### src/rtl/beep_sequencer_if.sv
// ============================================================================
// Module      : beep_sequencer_if
// Description : Control/status bundle between the alarm/chime logic and the
//               beep sequencer (triggers in, busy/done/tone outputs back).
// Revision    : 1.0 - initial release
// ============================================================================
`default_nettype none

interface beep_sequencer_if;
    logic       trig_hi;
    logic       trig_lo;
    logic [3:0] beeps;
    logic       cancel;
    logic       busy;
    logic       done;
    logic       clk_512;
    logic       clk_1k;
    logic       open512;
    logic       open1k;

    // Controller side: issues triggers, observes status and tone signals
    modport master (
        output trig_hi, trig_lo, beeps, cancel,
        input  busy, done, clk_512, clk_1k, open512, open1k
    );

    // Sequencer side
    modport slave (
        input  trig_hi, trig_lo, beeps, cancel,
        output busy, done, clk_512, clk_1k, open512, open1k
    );
endinterface

`default_nettype wire

### src/rtl/beep_sequencer.sv
// ============================================================================
// Module      : beep_sequencer
// Description : Free-running 1 kHz / ~512 Hz tone dividers plus a beep
//               sequencer (IDLE/ON/GAP) producing tone enables for Beeper.
//               Optional macro BEEP_ALT_EN: alternate the tone on each beep,
//               starting with the triggered tone.
// Revision    : 1.0 - initial release
// ============================================================================
`default_nettype none

module beep_sequencer #(
    parameter int CLK_HZ  = 100_000_000,
    parameter int BEEP_MS = 200,
    parameter int GAP_MS  = 200
) (
    input  wire logic          clk,
    input  wire logic          rst_n,
    beep_sequencer_if.slave    bus
);

    localparam int MS_CYC  = CLK_HZ / 1000;
    localparam int T1K     = CLK_HZ / 2000;
    localparam int T512    = CLK_HZ / 1024;
    localparam int ON_CYC  = BEEP_MS * MS_CYC;
    localparam int GAP_CYC = GAP_MS * MS_CYC;
    localparam int DUR_MAX = (ON_CYC > GAP_CYC) ? ON_CYC : GAP_CYC;
    localparam int DW      = $clog2(DUR_MAX + 1);
    localparam int D1W     = $clog2(T1K + 1);
    localparam int D5W     = $clog2(T512 + 1);

    typedef enum logic [1:0] {
        IDLE = 2'd0,
        ON   = 2'd1,
        GAP  = 2'd2
    } state_t;

    state_t         state;
    logic [DW-1:0]  dur_cnt;
    logic [3:0]     remaining;
    logic           tone_hi;     // tone of the beep currently playing
    logic           busy;
    logic           done;
    logic           open512;
    logic           open1k;

    logic [D1W-1:0] div1k_cnt;
    logic [D5W-1:0] div512_cnt;
    logic           clk_1k_q;
    logic           clk_512_q;

    // 1 kHz divider: count 0..T1K-1, toggle and wrap at the top
    always_ff @(posedge clk or negedge rst_n) begin
        if (!rst_n) begin
            div1k_cnt <= '0;
            clk_1k_q  <= 1'b0;
        end else if (div1k_cnt == D1W'(T1K - 1)) begin
            div1k_cnt <= '0;
            clk_1k_q  <= ~clk_1k_q;
        end else begin
            div1k_cnt <= div1k_cnt + 1'b1;
        end
    end

    // ~512 Hz divider: count 0..T512-1, toggle and wrap at the top
    always_ff @(posedge clk or negedge rst_n) begin
        if (!rst_n) begin
            div512_cnt <= '0;
            clk_512_q  <= 1'b0;
        end else if (div512_cnt == D5W'(T512 - 1)) begin
            div512_cnt <= '0;
            clk_512_q  <= ~clk_512_q;
        end else begin
            div512_cnt <= div512_cnt + 1'b1;
        end
    end

    // Sequencer FSM with registered busy/done/open outputs
    always_ff @(posedge clk or negedge rst_n) begin
        if (!rst_n) begin
            state     <= IDLE;
            dur_cnt   <= '0;
            remaining <= 4'd0;
            tone_hi   <= 1'b0;
            busy      <= 1'b0;
            done      <= 1'b0;
            open512   <= 1'b0;
            open1k    <= 1'b0;
        end else begin
            done <= 1'b0;
            case (state)
                IDLE: begin
                    // trig_hi has priority; cancel has no effect here
                    if (bus.trig_hi || bus.trig_lo) begin
                        tone_hi <= bus.trig_hi;
                        dur_cnt <= '0;
                        if (bus.beeps == 4'd0) begin
                            done <= 1'b1;
                        end else begin
                            state     <= ON;
                            remaining <= bus.beeps;
                            busy      <= 1'b1;
                            open1k    <= bus.trig_hi;
                            open512   <= ~bus.trig_hi;
                        end
                    end
                end

                ON: begin
                    if (bus.cancel) begin
                        state   <= IDLE;
                        busy    <= 1'b0;
                        open1k  <= 1'b0;
                        open512 <= 1'b0;
                        dur_cnt <= '0;
                    end else if (dur_cnt == DW'(ON_CYC - 1)) begin
                        dur_cnt <= '0;
                        open1k  <= 1'b0;
                        open512 <= 1'b0;
                        if (remaining == 4'd1) begin
                            // last beep: no trailing gap
                            state     <= IDLE;
                            remaining <= 4'd0;
                            busy      <= 1'b0;
                            done      <= 1'b1;
                        end else begin
                            state     <= GAP;
                            remaining <= remaining - 4'd1;
                        end
                    end else begin
                        dur_cnt <= dur_cnt + 1'b1;
                    end
                end

                GAP: begin
                    if (bus.cancel) begin
                        state   <= IDLE;
                        busy    <= 1'b0;
                        dur_cnt <= '0;
                    end else if (dur_cnt == DW'(GAP_CYC - 1)) begin
                        state   <= ON;
                        dur_cnt <= '0;
`ifdef BEEP_ALT_EN
                        tone_hi <= ~tone_hi;
                        open1k  <= ~tone_hi;
                        open512 <= tone_hi;
`else
                        open1k  <= tone_hi;
                        open512 <= ~tone_hi;
`endif
                    end else begin
                        dur_cnt <= dur_cnt + 1'b1;
                    end
                end

                default: begin
                    state   <= IDLE;
                    busy    <= 1'b0;
                    open1k  <= 1'b0;
                    open512 <= 1'b0;
                    dur_cnt <= '0;
                end
            endcase
        end
    end

    assign bus.busy    = busy;
    assign bus.done    = done;
    assign bus.open512 = open512;
    assign bus.open1k  = open1k;
    assign bus.clk_1k  = clk_1k_q;
    assign bus.clk_512 = clk_512_q;

endmodule

`default_nettype wire
### src/flat_wrapper.sv
// flat-port wrapper written by rule: the top's interface ports become plain ports
module beep_sequencer_flat 
#(
    parameter int CLK_HZ  = 100_000_000,
    parameter int BEEP_MS = 200,
    parameter int GAP_MS  = 200
)
  (clk, rst_n, bus_trig_hi, bus_trig_lo, bus_beeps, bus_cancel, bus_busy, bus_done, bus_clk_512, bus_clk_1k, bus_open512, bus_open1k);
  beep_sequencer_if bus_i ();
  input  wire logic clk;
  input  wire logic rst_n;
  input wire logic [$bits(bus_i.trig_hi)-1:0] bus_trig_hi;
  input wire logic [$bits(bus_i.trig_lo)-1:0] bus_trig_lo;
  input wire logic [$bits(bus_i.beeps)-1:0] bus_beeps;
  input wire logic [$bits(bus_i.cancel)-1:0] bus_cancel;
  output wire logic [$bits(bus_i.busy)-1:0] bus_busy;
  output wire logic [$bits(bus_i.done)-1:0] bus_done;
  output wire logic [$bits(bus_i.clk_512)-1:0] bus_clk_512;
  output wire logic [$bits(bus_i.clk_1k)-1:0] bus_clk_1k;
  output wire logic [$bits(bus_i.open512)-1:0] bus_open512;
  output wire logic [$bits(bus_i.open1k)-1:0] bus_open1k;
  assign bus_i.trig_hi = bus_trig_hi;
  assign bus_i.trig_lo = bus_trig_lo;
  assign bus_i.beeps = bus_beeps;
  assign bus_i.cancel = bus_cancel;
  assign bus_busy = bus_i.busy;
  assign bus_done = bus_i.done;
  assign bus_clk_512 = bus_i.clk_512;
  assign bus_clk_1k = bus_i.clk_1k;
  assign bus_open512 = bus_i.open512;
  assign bus_open1k = bus_i.open1k;
  beep_sequencer #(.CLK_HZ(CLK_HZ), .BEEP_MS(BEEP_MS), .GAP_MS(GAP_MS)) u_core (.clk(clk), .rst_n(rst_n), .bus(bus_i));
endmodule
### config.mk
export PLATFORM = asap7
export DESIGN_NAME = beep_sequencer_flat
export DESIGN_NICKNAME = d
export VERILOG_FILES = /design/src/rtl/beep_sequencer_if.sv /design/src/rtl/beep_sequencer.sv /design/src/flat_wrapper.sv
export SDC_FILE = /design/constraint.sdc
export NUM_CORES = 1
export LEC_CHECK = 0
export BUFFER_PORTS_ARGS = -buffer_cell BUFx2_ASAP7_75t_R
export CORE_AREA = 2.5 2.5 15.3 15.5
export CORNER = BC
export DETAILED_ROUTE_END_ITERATION = 10
export DIE_AREA = 0 0 17.8 18
export HOLD_SLACK_MARGIN = 5.0
export PLACE_DENSITY = 0.63
export SETUP_SLACK_MARGIN = 10.0
export SYNTH_ARGS = -nofsm -noshare
export SYNTH_HDL_FRONTEND = slang
export SYNTH_SLANG_ARGS = --single-unit
### constraint.sdc
# times in ps, capacitances in fF
create_clock -name clk -period 400 [get_ports clk]
set_input_delay 20 -clock clk [delete_from_list [all_inputs] [get_ports clk]]
set_output_delay 20 -clock clk [all_outputs]
set_load 1 [all_outputs]
# Word level (Yosys, flattened, before mapping)
# Index checks and enable logic that the tools add are counted.
[word_totals] reg_bits=71 input_bits=9 output_inout_bits=6 elab_cells=91
[op_classes] addsub=4 n_eq_ne=16 muxes=45 bitwise=4 n_reduce_logical=10
[op_table] cell="two-way mux 25 bit" n=3
[op_table] cell="case mux 25 bit (2 select lines)" n=1
[op_table] cell="adder 25 x 1 -> 25 bit (second input constant)" n=1
[op_table] cell="== test 25 bit (second input constant)" n=1
[op_table] cell="two-way mux 1 bit" n=21
[op_table] cell="two-way mux 4 bit" n=5
[op_table] cell="adder 17 x 1 -> 17 bit (second input constant)" n=1
[op_table] cell="== test 17 bit (second input constant)" n=1
[op_table] cell="two-way mux 17 bit" n=1
[op_table] cell="adder 16 x 1 -> 16 bit (second input constant)" n=1
[op_table] cell="== test 16 bit (second input constant)" n=1
[op_table] cell="two-way mux 16 bit" n=1
[op_table] cell="AND reduction 5 bit" n=3
[op_table] cell="two-way mux 2 bit" n=7
[op_table] cell="!= test 3 x 2 -> 1 bit (second input constant)" n=3
[op_table] cell="case mux 1 bit (3 select lines)" n=3
[op_table] cell="!= test 2 bit (second input constant)" n=4
[op_table] cell="case mux 4 bit (2 select lines)" n=1
[op_table] cell="!= test 2 x 1 -> 1 bit (second input constant)" n=3
[op_table] cell="case mux 2 bit (3 select lines)" n=1
[op_table] cell="== test 4 x 1 -> 1 bit (second input constant)" n=1
[op_table] cell="logical NOT 4 bit" n=1
[op_table] cell="inverter 1 bit" n=4
[op_table] cell="AND reduction 4 bit" n=1
[op_table] cell="other kinds (9)" n=9

# Longest topological paths before layout
# Gate-level depths: netlist of run 1.
[depth] ltp_word=5 depth_mapped=7

# Least setup slack after synthesis of run 1
# No wires, ideal clock.
[synth_timing] path_type="register -> register" start="register u_core.div512_cnt[0]" end="register u_core.div512_cnt[14]" arrival_ps=203.1 t_required_ps=384.9 path_slack_ps=181.8 stages_incl_launch_ff=6 synth_period_minus_slack_ps=218.2 cell_sequence="DFFASRHQNx1 > OR4x2 > OR5x2 > OR4x1 > XNOR2x1 > NOR2x2"
[synth_between] elab_chain_len=2 elab_cells_between_ends=3 cone_classes="add/sub (1); eq/ne (1); mux (1)"
[synth_lines] element="start, declared" line_no="beep_sequencer.sv:47" rtl="logic [D5W-1:0] div512_cnt;"
[synth_lines] element="start signal, assigned" line_no="beep_sequencer.sv:73" rtl="div512_cnt <= div512_cnt + 1'b1;"
[synth_lines] element="adder 17 x 1 -> 17 bit / == test 17 bit (equally long branches)" line_no="beep_sequencer.sv:73, beep_sequencer.sv:69"
[synth_lines] element="two-way mux 17 bit *" line_no="beep_sequencer.sv:69" rtl="end else if (div512_cnt == D5W'(T512 - 1)) begin"
# Every way passes the cells marked *; elsewhere a longest branch is shown, timed or not.
# A chain may end at the register's enable or synchronous reset.

# Worst setup path after layout of run 1
[layout_timing] start="register u_core.state[0]" end="register u_core.dur_cnt[19]"
[layout_between] elab_chain_len=3 elab_cells_between_ends=6 cone_classes="eq/ne (3); mux (1); reduce/logical (2)"
[layout_lines] element="start, declared" line_no="beep_sequencer.sv:37" rtl="state_t state;"
[layout_lines] element="start signal, assigned" line_no="beep_sequencer.sv:80" rtl="state <= IDLE;"
[layout_lines] element="start signal, assigned" line_no="beep_sequencer.sv:99" rtl="state <= ON;"
[layout_lines] element="start signal, assigned" line_no="beep_sequencer.sv:110" rtl="state <= IDLE;"
[layout_lines] element="== test 2 x 1 -> 1 bit / == test 2 bit (equally long branches)" line_no="beep_sequencer.sv:90" rtl="case (state)"
[layout_lines] element="OR reduction 2 bit (no line)"
[layout_lines] element="case mux 25 bit (2 select lines)" line_no="beep_sequencer.sv:90"
[layout_lines] element="end signal, assigned" line_no="beep_sequencer.sv:130" rtl="dur_cnt <= dur_cnt + 1'b1;"
[layout_lines] element="end signal, assigned" line_no="beep_sequencer.sv:151" rtl="dur_cnt <= dur_cnt + 1'b1;"
[layout_lines] element="end, declared" line_no="beep_sequencer.sv:38" rtl="logic [DW-1:0] dur_cnt;"
# Several ways; a longest one is shown, not always the timed one.

==> results of run 1 <==
cell type report:
cell class	instances	area share, %
repair buffers	23	2.62
clock buffers	11	2.07
tie cells	71	4.84
inverters	32	2.18
well taps	94	4.28
clock inverters	4	0.523
flip-flops and latches	71	42.0
multi-input cells	240	41.5
worst paths after layout:
path	end	cells past startpoint	startpoint	slack, ps
min in group clk	u_core.bus.done	3	bus_trig_lo	9
max in group asynchronous	u_core.dur_cnt[17]	1	rst_n	325
worst min register to register	u_core.div1k_cnt[15]	1	u_core.div1k_cnt[15]	39
worst max register to register	u_core.dur_cnt[19]	5	u_core.state[0]	130
worst min-delay path	u_core.div512_cnt[13]	1	rst_n	4
worst max-delay path	u_core.dur_cnt[19]	5	u_core.state[0]	130
worst register-to-register path, delay by kind of cell (launching register included):
kind | cells | stage delay, ps
AO/OA/AOI/OAI | 2 | 72
AND/OR/NAND/NOR | 3 | 108
flip-flops | 1 | 77
routing by layer:
layer | vias to the layer above | global-route usage (%) | routed length (um)
M4 | 19 | 0.918 | 46
M6 | 0 | 0 | 0
M5 | 0 | 1.10 | 17
M3 | 127 | 7.19 | 468
M7 | - | 0 | 0
M2 | 2091 | 8.06 | 402
M1 | 1365 | - | -
per-stage QoR:
stage                     cell area [um2]  power, mW
after CTS                            64.1      0.637
after floorplan                      58.9      0.425
after global placement               61.8      0.447
after detailed placement             61.8      0.448
after global routing                 64.1      0.656
final                                64.1      0.634
state kept, by name, indices dropped and copies added, names as in the netlist:
register	flops
u_core.dur_cnt	25
u_core.div512_cnt	17
u_core.div1k_cnt	16
u_core.remaining	4
u_core.state	2
u_core.bus.busy	1
u_core.bus.clk_1k	1
u_core.bus.clk_512	1
u_core.bus.done	1
u_core.bus.open1k	1
u_core.bus.open512	1
u_core.tone_hi	1
cells by family (layout without fill, tap and decap cells):
group,Yosys count,in the layout,synth area share (%)
AND/OR/NAND/NOR,154,154,27.2
flip-flops,71,71,48.2
AO/OA/AOI/OAI,62,62,13.4
buffers and inverters,43,70,4.12
XOR/XNOR,24,24,6.97
other,1,71,0.0783
power by group:
part	total (mW)	internal, mW	switching, mW
combinational	0.205	0.0891	0.116
sequential	0.242	0.205	0.0373
clock	0.187	0.0878	0.0991
total	0.634	0.382	0.252
synth_stat cells:
cell | count | area share (%)
AND2x2 | 11 | 1.7
AND3x1 | 23 | 3.6
AND4x1 | 11 | 2.0
AND5x1 | 2 | 0.42
AND5x2 | 2 | 1.0
AO21x1 | 8 | 1.3
AO31x2 | 3 | 1.3
AO32x1 | 3 | 0.63
AOI21x1 | 4 | 0.84
AOI22x1 | 3 | 0.78
BUFx2 | 8 | 1.0
BUFx3 | 2 | 0.31
BUFx6f | 1 | 0.26
DFFASRHQNx1 | 71 | 48
INVx1 | 32 | 2.5
NAND2x1 | 21 | 3.3
NOR2x1 | 16 | 2.5
NOR2x2 | 3 | 0.78
NOR3x1 | 5 | 1.4
OA211x2 | 14 | 2.9
OA21x2 | 3 | 0.55
OAI21x1 | 20 | 4.2
OAI22x1 | 4 | 1.0
OR2x2 | 13 | 2.0
OR3x1 | 19 | 3.0
OR3x4 | 2 | 0.47
OR4x1 | 20 | 3.7
OR4x2 | 1 | 0.21
OR5x1 | 4 | 0.84
OR5x2 | 1 | 0.23
TIEHIx1 | 1 | 0.078
XNOR2x1 | 3 | 0.94
XNOR2x2 | 11 | 3.2
XOR2x2 | 10 | 2.9
timing repair:
item	in CTS	in global routing
hold endpoints to repair	5	0
gates resized for setup	0	0
hold buffers	9	0
setup buffers	0	0
==> results.cfg, run 1 <==
[route]
postRouteAntennaNets = 0
vias = 3602
post-route-drc-count = 0
wl_per_cell_um = 1.71
drtIter0Drc = 73
firstDrtPassIters = 4
vias_per_cell = 6.60
totalWireLength_um = 934

[sta]
skew_ps = 3.35
max_slew_margin_pct = 14.6
fin_tns_setup_ps = 0
whs_ps = 3.62
fin_crit_sh_pct = 67.4
rsz0062_at_grt = false
tightest_slew_ps = 273
fin_crit_ps = 270
hold_viol = 0
fin_ws_ps = 130
setup_viol = 0
clock.fmax_mhz = 3710
maxSlewViolCount = 0

[global_route]
grt_max_degree = 72
grt.total_usage_pct = 3.56
grt.overflow.total = 0
grt_pass1_vias = 3319
grt_pass1_wl_mm = 1.56

[setup_path]
crit_required_ps = 433
cp-start-kind = register
cp_data_arrival_time_ps = 303
max_stage_delay_ps = 77
cp_top_family = simple AND/OR/NAND/NOR gates
crit_path_top_delay_cell = DFFASRHQNx1
crit_path_end_kind = register
crit_path_max_fanout = 13
worstPathBufferInverterCount = 0
crit_top_cell = NAND2x1
path_cells = NAND2x1 > OAI21x1 > NOR3x1 > NAND2x1 > OA211x2
critPathKind = register to register

[flow_run]
cap_violations = 0

[floorplanning]
row_count = 47
io_pins = 15
die_x_um = 17.8
initial_core_util_pct = 34.5
die_h_um = 18
fp.dieArea_um2 = 320
core_area_um2 = 162

[layout]
fin_nets = 457
final_cells = 546
diodes = 0
drive_above_1_share_pct = 24.8
final_cell_mix = 71 x DFFASRHQNx1, 71 x TIEHIx1, 32 x INVx1
fin_util_pct = 39.6
nFillCells = 780
syn_to_final_growth_pct = 14.7
multiInputGateArea_um2 = 26.6
regArea_um2 = 26.9

[synthesis]
synth_seq_cells = 71
syn_area_per_cell_um2 = 0.157
synth_cells = 355
synth_warnings = 1
ys_types = 34
ys_seq_area_share_pct = 48.2
syn_area_um2 = 55.9

[min_path]
hold_path_class = input pin to async pin

[clocking]
cts_buffers = 9
insertion_delay_ps = 47
clockRootBuffer = BUFx4
path_clk_slew_ps = 19
cts_buffer_depth = 2
htree_levels = 3
cts_sinks = 71
cts_tree = built

[run_status]
status = finished, final reports clean

[placement]
dpl_worst_slack_ps = 134
dp.cells = 522
hpwlAfterDp_um = 670
port_buffers = 14
gp_congestion = 0.535

[pwr]
max-vdd-ir-drop_uv = 2540
p_leak_nw = 28.3
power_density_mw_per_mm2 = 9890
No activity file was read; power rests on OpenSTA's default activity.
==> inputs of run 2 (changes only) <==
==> constraint.sdc (replaced) <==
# times in ps, capacitances in fF
create_clock -name clk -period 265 [get_ports clk]
set_input_delay 13.25 -clock clk [delete_from_list [all_inputs] [get_ports clk]]
set_output_delay 13.25 -clock clk [all_outputs]
set_load 1 [all_outputs]
==> results.cfg, run 2 (synthesis gave the netlist of run 1 again) <==
[run_status]
status = finished, final reports clean

[route]
post-route-drc-count = 0
firstDrtPassIters = 4
wl_m4_um = 58
postRouteAntennaNets = 0
vias = 3776
m3_length_um = 495
vias_per_cell = 6.70
wl_per_cell_um = 1.73
totalWireLength_um = 978
wl_m2_um = 403
drtIter0Drc = 113

[setup_path]
reg2reg_depth = 6
r2r_slack_ps = 26
r2r-end = u_core.dur_cnt[24]
crit_required_ps = 297
cp-start-kind = register
setup.worst_path.end = u_core.dur_cnt[24]
r2r-start = u_core.dur_cnt[0]
critPathKind = register to register
cp_data_arrival_time_ps = 271
crit_start = u_core.dur_cnt[0]
crit_path_end_kind = register
crit_path_max_fanout = 20

[pwr]
power.share.clock_pct = 30.0
internal-power_mw = 0.627
combinationalPowerShare_pct = 35.4
p_leak_nw = 29.8
switching_share_pct = 37.9
power.switching_mw = 0.382
max-vdd-ir-drop_uv = 5200
pwr-share-seq_pct = 34.6
power_density_mw_per_mm2 = 15300

[min_path]
hold_path_class = input pin to register

[flow_run]
cap_violations = 0

[floorplanning]
die_h_um = 18
initial_core_util_pct = 34.5
fp.dieArea_um2 = 320
io_pins = 15
row_count = 47
die_x_um = 17.8
core_area_um2 = 162

[sta]
skew_ps = 3.41
fin_tns_setup_ps = 0
hold_viol = 0
setup_viol = 0
tightest_slew_ps = 96.6
max_slew_margin_pct = 69.8
rsz0062_at_grt = false
clock.fmax_mhz = 4190
fin_crit_ps = 239
fin_crit_sh_pct = 90.0
maxSlewViolCount = 0

[clocking]
cts_setup_buffers = 0
cts_buffers = 9
insertion_delay_ps = 47
cts_resized = 0
cts_tree = built
path_clk_slew_ps = 17
cts_sinks = 71
cts_buffer_depth = 2
ctsHoldBuffers = 19
clockRootBuffer = BUFx4
htree_levels = 3

[global_route]
grt_max_degree = 43
grt.overflow.total = 0
grt_pass1_vias = 3411
grt.total_usage_pct = 3.82
grt_pass1_wl_mm = 1.65

[layout]
largest_reg_flops = 25
fin_nets = 475
final_cell_mix = 71 x DFFASRHQNx1, 71 x TIEHIx1, 33 x BUFx2
top_register = u_core.dur_cnt
syn_to_final_growth_pct = 17.7
diodes = 0
stdcell_area_um2 = 65.8
top_regs = u_core.dur_cnt (25), u_core.div512_cnt (17), u_core.div1k_cnt (16)
drive_above_1_share_pct = 27.7

[placement]
placed_cell_area_um2 = 62.5
hpwlAfterDp_um = 713
port_buffers = 14
gp_congestion = 0.546
run 2: cell count changes in the layout (fill, tap and decap cells not counted), sizes merged:
cell,before,now
INV,36,34
BUF,34,54
run 2: area by class of cell:
type	count	area (um2)
sequential	71	26.9
clock buffer	13	1.68
clock inverter	2	0.146
fill	774	96.0
tap	94	2.74
tie	71	3.11
inverter	32	1.40
multi-input combinational	240	26.6
timing repair buffer	41	3.16
run 2: power groups by stage:
| stage | clock, mW | sequential [mW] | combinational, mW |
|---|---|---|---|
| after floorplan | 0 | 0.350 | 0.292 |
| after global placement | 0 | 0.356 | 0.340 |
| after detailed placement | 0 | 0.357 | 0.341 |
| after CTS | 0.307 | 0.349 | 0.358 |
| after global routing | 0.320 | 0.351 | 0.376 |
| final | 0.303 | 0.349 | 0.357 |
run 2: metal layers:
| layer | global-route usage, % | part of all wire (%) | vias up |
|---|---|---|---|
| M1 | - | - | 1402 |
| M2 | 8.71 | 41 | 2202 |
| M3 | 7.58 | 51 | 149 |
| M4 | 1.16 | 5.9 | 23 |
| M5 | 1.12 | 2.0 | 0 |
| M6 | 0 | 0 | 0 |
| M7 | 0 | 0 | - |
run 2: stage by stage:
stage          total power, mW  setup WS [ps]  utilization [%]  hold WS [ps]  instances
6_report                  1.01           26.5             40.7          6.65        564
5_1_grt                   1.05           18.1             40.7          6.36        564
4_1_cts                   1.01           27.2             40.7          5.36        564
3_5_place_dp             0.698           31.3             38.7          30.3        530
3_3_place_gp             0.695           33.6             38.7          30.2        530
2_1_floorplan            0.642           46.8                -         -3.65        425
run 2: worst min-delay path by stage:
| stage | from | to | cells after the start |
|---|---|---|---|
| after floorplan | rst_n | u_core.bus.busy | 0 |
| after global placement | bus_trig_hi | u_core.tone_hi | 3 |
| after detailed placement | bus_trig_hi | u_core.tone_hi | 3 |
| after CTS | bus_beeps[0] | u_core.remaining[0] | 5 |
| after global routing | bus_beeps[0] | u_core.remaining[0] | 5 |
| final | bus_beeps[0] | u_core.remaining[0] | 5 |
run 2: critical path, stage by stage (launching register included):
cell and delay [ps]:
DFFASRHQNx1 55, NOR3x1 25, AND4x1 23, AND5x2 29, OAI21x1 47, BUFx3 26, AND3x1 17
==> inputs of run 3 (changes only) <==
==> constraint.sdc (replaced) <==
# times in ps, capacitances in fF
create_clock -name clk -period 265 [get_ports clk]
set_input_delay 39.75 -clock clk [delete_from_list [all_inputs] [get_ports clk]]
set_output_delay 39.75 -clock clk [all_outputs]
set_load 1 [all_outputs]
==> results.cfg, run 3 (synthesis gave the netlist of run 1 again) <==
[setup_path]
r2r_slack_ps = 25
crit_required_ps = 307
cp_data_arrival_time_ps = 282
critPathKind = register to register
r2r-start = u_core.dur_cnt[18]
r2r-end = u_core.dur_cnt[19]
crit_path_max_fanout = 20
reg2reg_depth = 5
crit_path_end_kind = register
cp-start-kind = register

[pwr]
p_total_mw = 0.983
switching_share_pct = 39.5
max-vdd-ir-drop_uv = 3900
power.switching_mw = 0.388
power.share.clock_pct = 29.7
internal-power_mw = 0.595
combinationalPowerShare_pct = 34.9
power_density_mw_per_mm2 = 15200
p_leak_nw = 29.0
pwr-share-seq_pct = 35.5

[global_route]
grt_pass1_vias = 3370
grt_max_degree = 30
grt_pass1_wl_mm = 1.62
grt.overflow.total = 0
grt.total_usage_pct = 3.78

[clocking]
htree_levels = 3
cts_resized = 0
cts_buffer_depth = 2
cts_tree = built
insertion_delay_ps = 47
cts_setup_buffers = 0
cts_sinks = 71
path_clk_slew_ps = 18
cts_buffers = 9
clockRootBuffer = BUFx4

[floorplanning]
io_pins = 15
die_h_um = 18
initial_core_util_pct = 34.5
core_area_um2 = 162
row_count = 47
fp.dieArea_um2 = 320
die_x_um = 17.8

[sta]
whs_ps = 10.7
setup_viol = 0
clock.fmax_mhz = 4170
skew_ps = 3.29
hold_viol = 0
fin_crit_ps = 240
max_slew_margin_pct = 70.5
fin_tns_setup_ps = 0
tightest_slew_ps = 94.3
fin_crit_sh_pct = 90.4
maxSlewViolCount = 0
rsz0062_at_grt = false
fin_ws_ps = 25.4

[layout]
final_cell_mix = 71 x DFFASRHQNx1, 71 x TIEHIx1, 32 x INVx1
diodes = 0
fin_nets = 461
drive_above_1_share_pct = 25.4
stdcell_area_um2 = 64.6
largest_reg_flops = 25
top_register = u_core.dur_cnt
fin_util_pct = 39.9
syn_to_final_growth_pct = 15.6
final_cells = 550
top_regs = u_core.dur_cnt (25), u_core.div512_cnt (17), u_core.div1k_cnt (16)

[min_path]
hold_path_class = input pin to async pin

[route]
drtIter0Drc = 77
wl_m2_um = 396
vias = 3620
vias_per_cell = 6.58
m3_length_um = 495
firstDrtPassIters = 2
post-route-drc-count = 0
postRouteAntennaNets = 0
wl_per_cell_um = 1.78
wl_m4_um = 63
totalWireLength_um = 979

[placement]
port_buffers = 14
gp_congestion = 0.545
hpwlAfterDp_um = 720
dp.cells = 531
placed_cell_area_um2 = 62.6
dpl_worst_slack_ps = 30.0

[run_status]
status = finished, final reports clean

[flow_run]
cap_violations = 0
run 3: cell count changes in the layout (fill, tap and decap cells not counted), moves of 2 or more:
cell,before,now
BUFx2,33,18
BUFx8,3,0
INVx4,0,3
BUFx3,7,9
run 3: worst max-delay path, cell delays in order (launching register included):
cell         delay, ps
DFFASRHQNx1         52
AND4x1              27
AND5x2              32
AND5x2              36
OAI21x1             35
OA211x2             48
run 3: what timing repair did:
item | in CTS | in global routing
hold endpoints to repair | 5 | 1
hold buffers | 3 | 1
endpoints found under the setup margin | 0 | 0
run 3: power by group through the flow:
stage / combinational [mW] / clock (mW) / sequential, mW
2_1_floorplan: 0.292 / 0 / 0.350
3_3_place_gp: 0.340 / 0 / 0.356
3_5_place_dp: 0.343 / 0 / 0.356
4_1_cts: 0.345 / 0.295 / 0.349
5_1_grt: 0.362 / 0.308 / 0.351
6_report: 0.343 / 0.292 / 0.349
run 3: layer usage:
| metal | track usage (%) | vias up | share of wire, % |
|---|---|---|---|
| M3 | 7.56 | 153 | 51 |
| M2 | 8.46 | 2065 | 40 |
| M5 | 1.38 | 0 | 2.3 |
| M4 | 0.966 | 28 | 6.4 |
| M1 | - | 1374 | - |
| M6 | 0 | 0 | 0 |
| M7 | 0 | - | 0 |
run 3: layout make-up:
cell class,instances,area [um2]
Tie cell,71,3.11
Tap cell,94,2.74
Clock buffer,11,1.39
Inverter,32,1.40
Multi-Input combinational cell,240,26.6
Fill cell,783,97.1
Timing Repair Buffer,27,2.10
Clock inverter,4,0.335
Sequential cell,71,26.9
run 3: worst max-delay path by stage:
stage | startpoint | end | slack [ps] | depth (start not counted)
finish | u_core.dur_cnt[18] | u_core.dur_cnt[19] | 25 | 5
global route | u_core.dur_cnt[0] | u_core.dur_cnt[24] | 16 | 6
CTS | u_core.dur_cnt[18] | u_core.dur_cnt[19] | 26 | 5
detailed placement | u_core.dur_cnt[0] | u_core.dur_cnt[24] | 30 | 6
global placement | u_core.dur_cnt[18] | u_core.dur_cnt[19] | 33 | 5
floorplan | u_core.div512_cnt[0] | u_core.div512_cnt[14] | 47 | 5
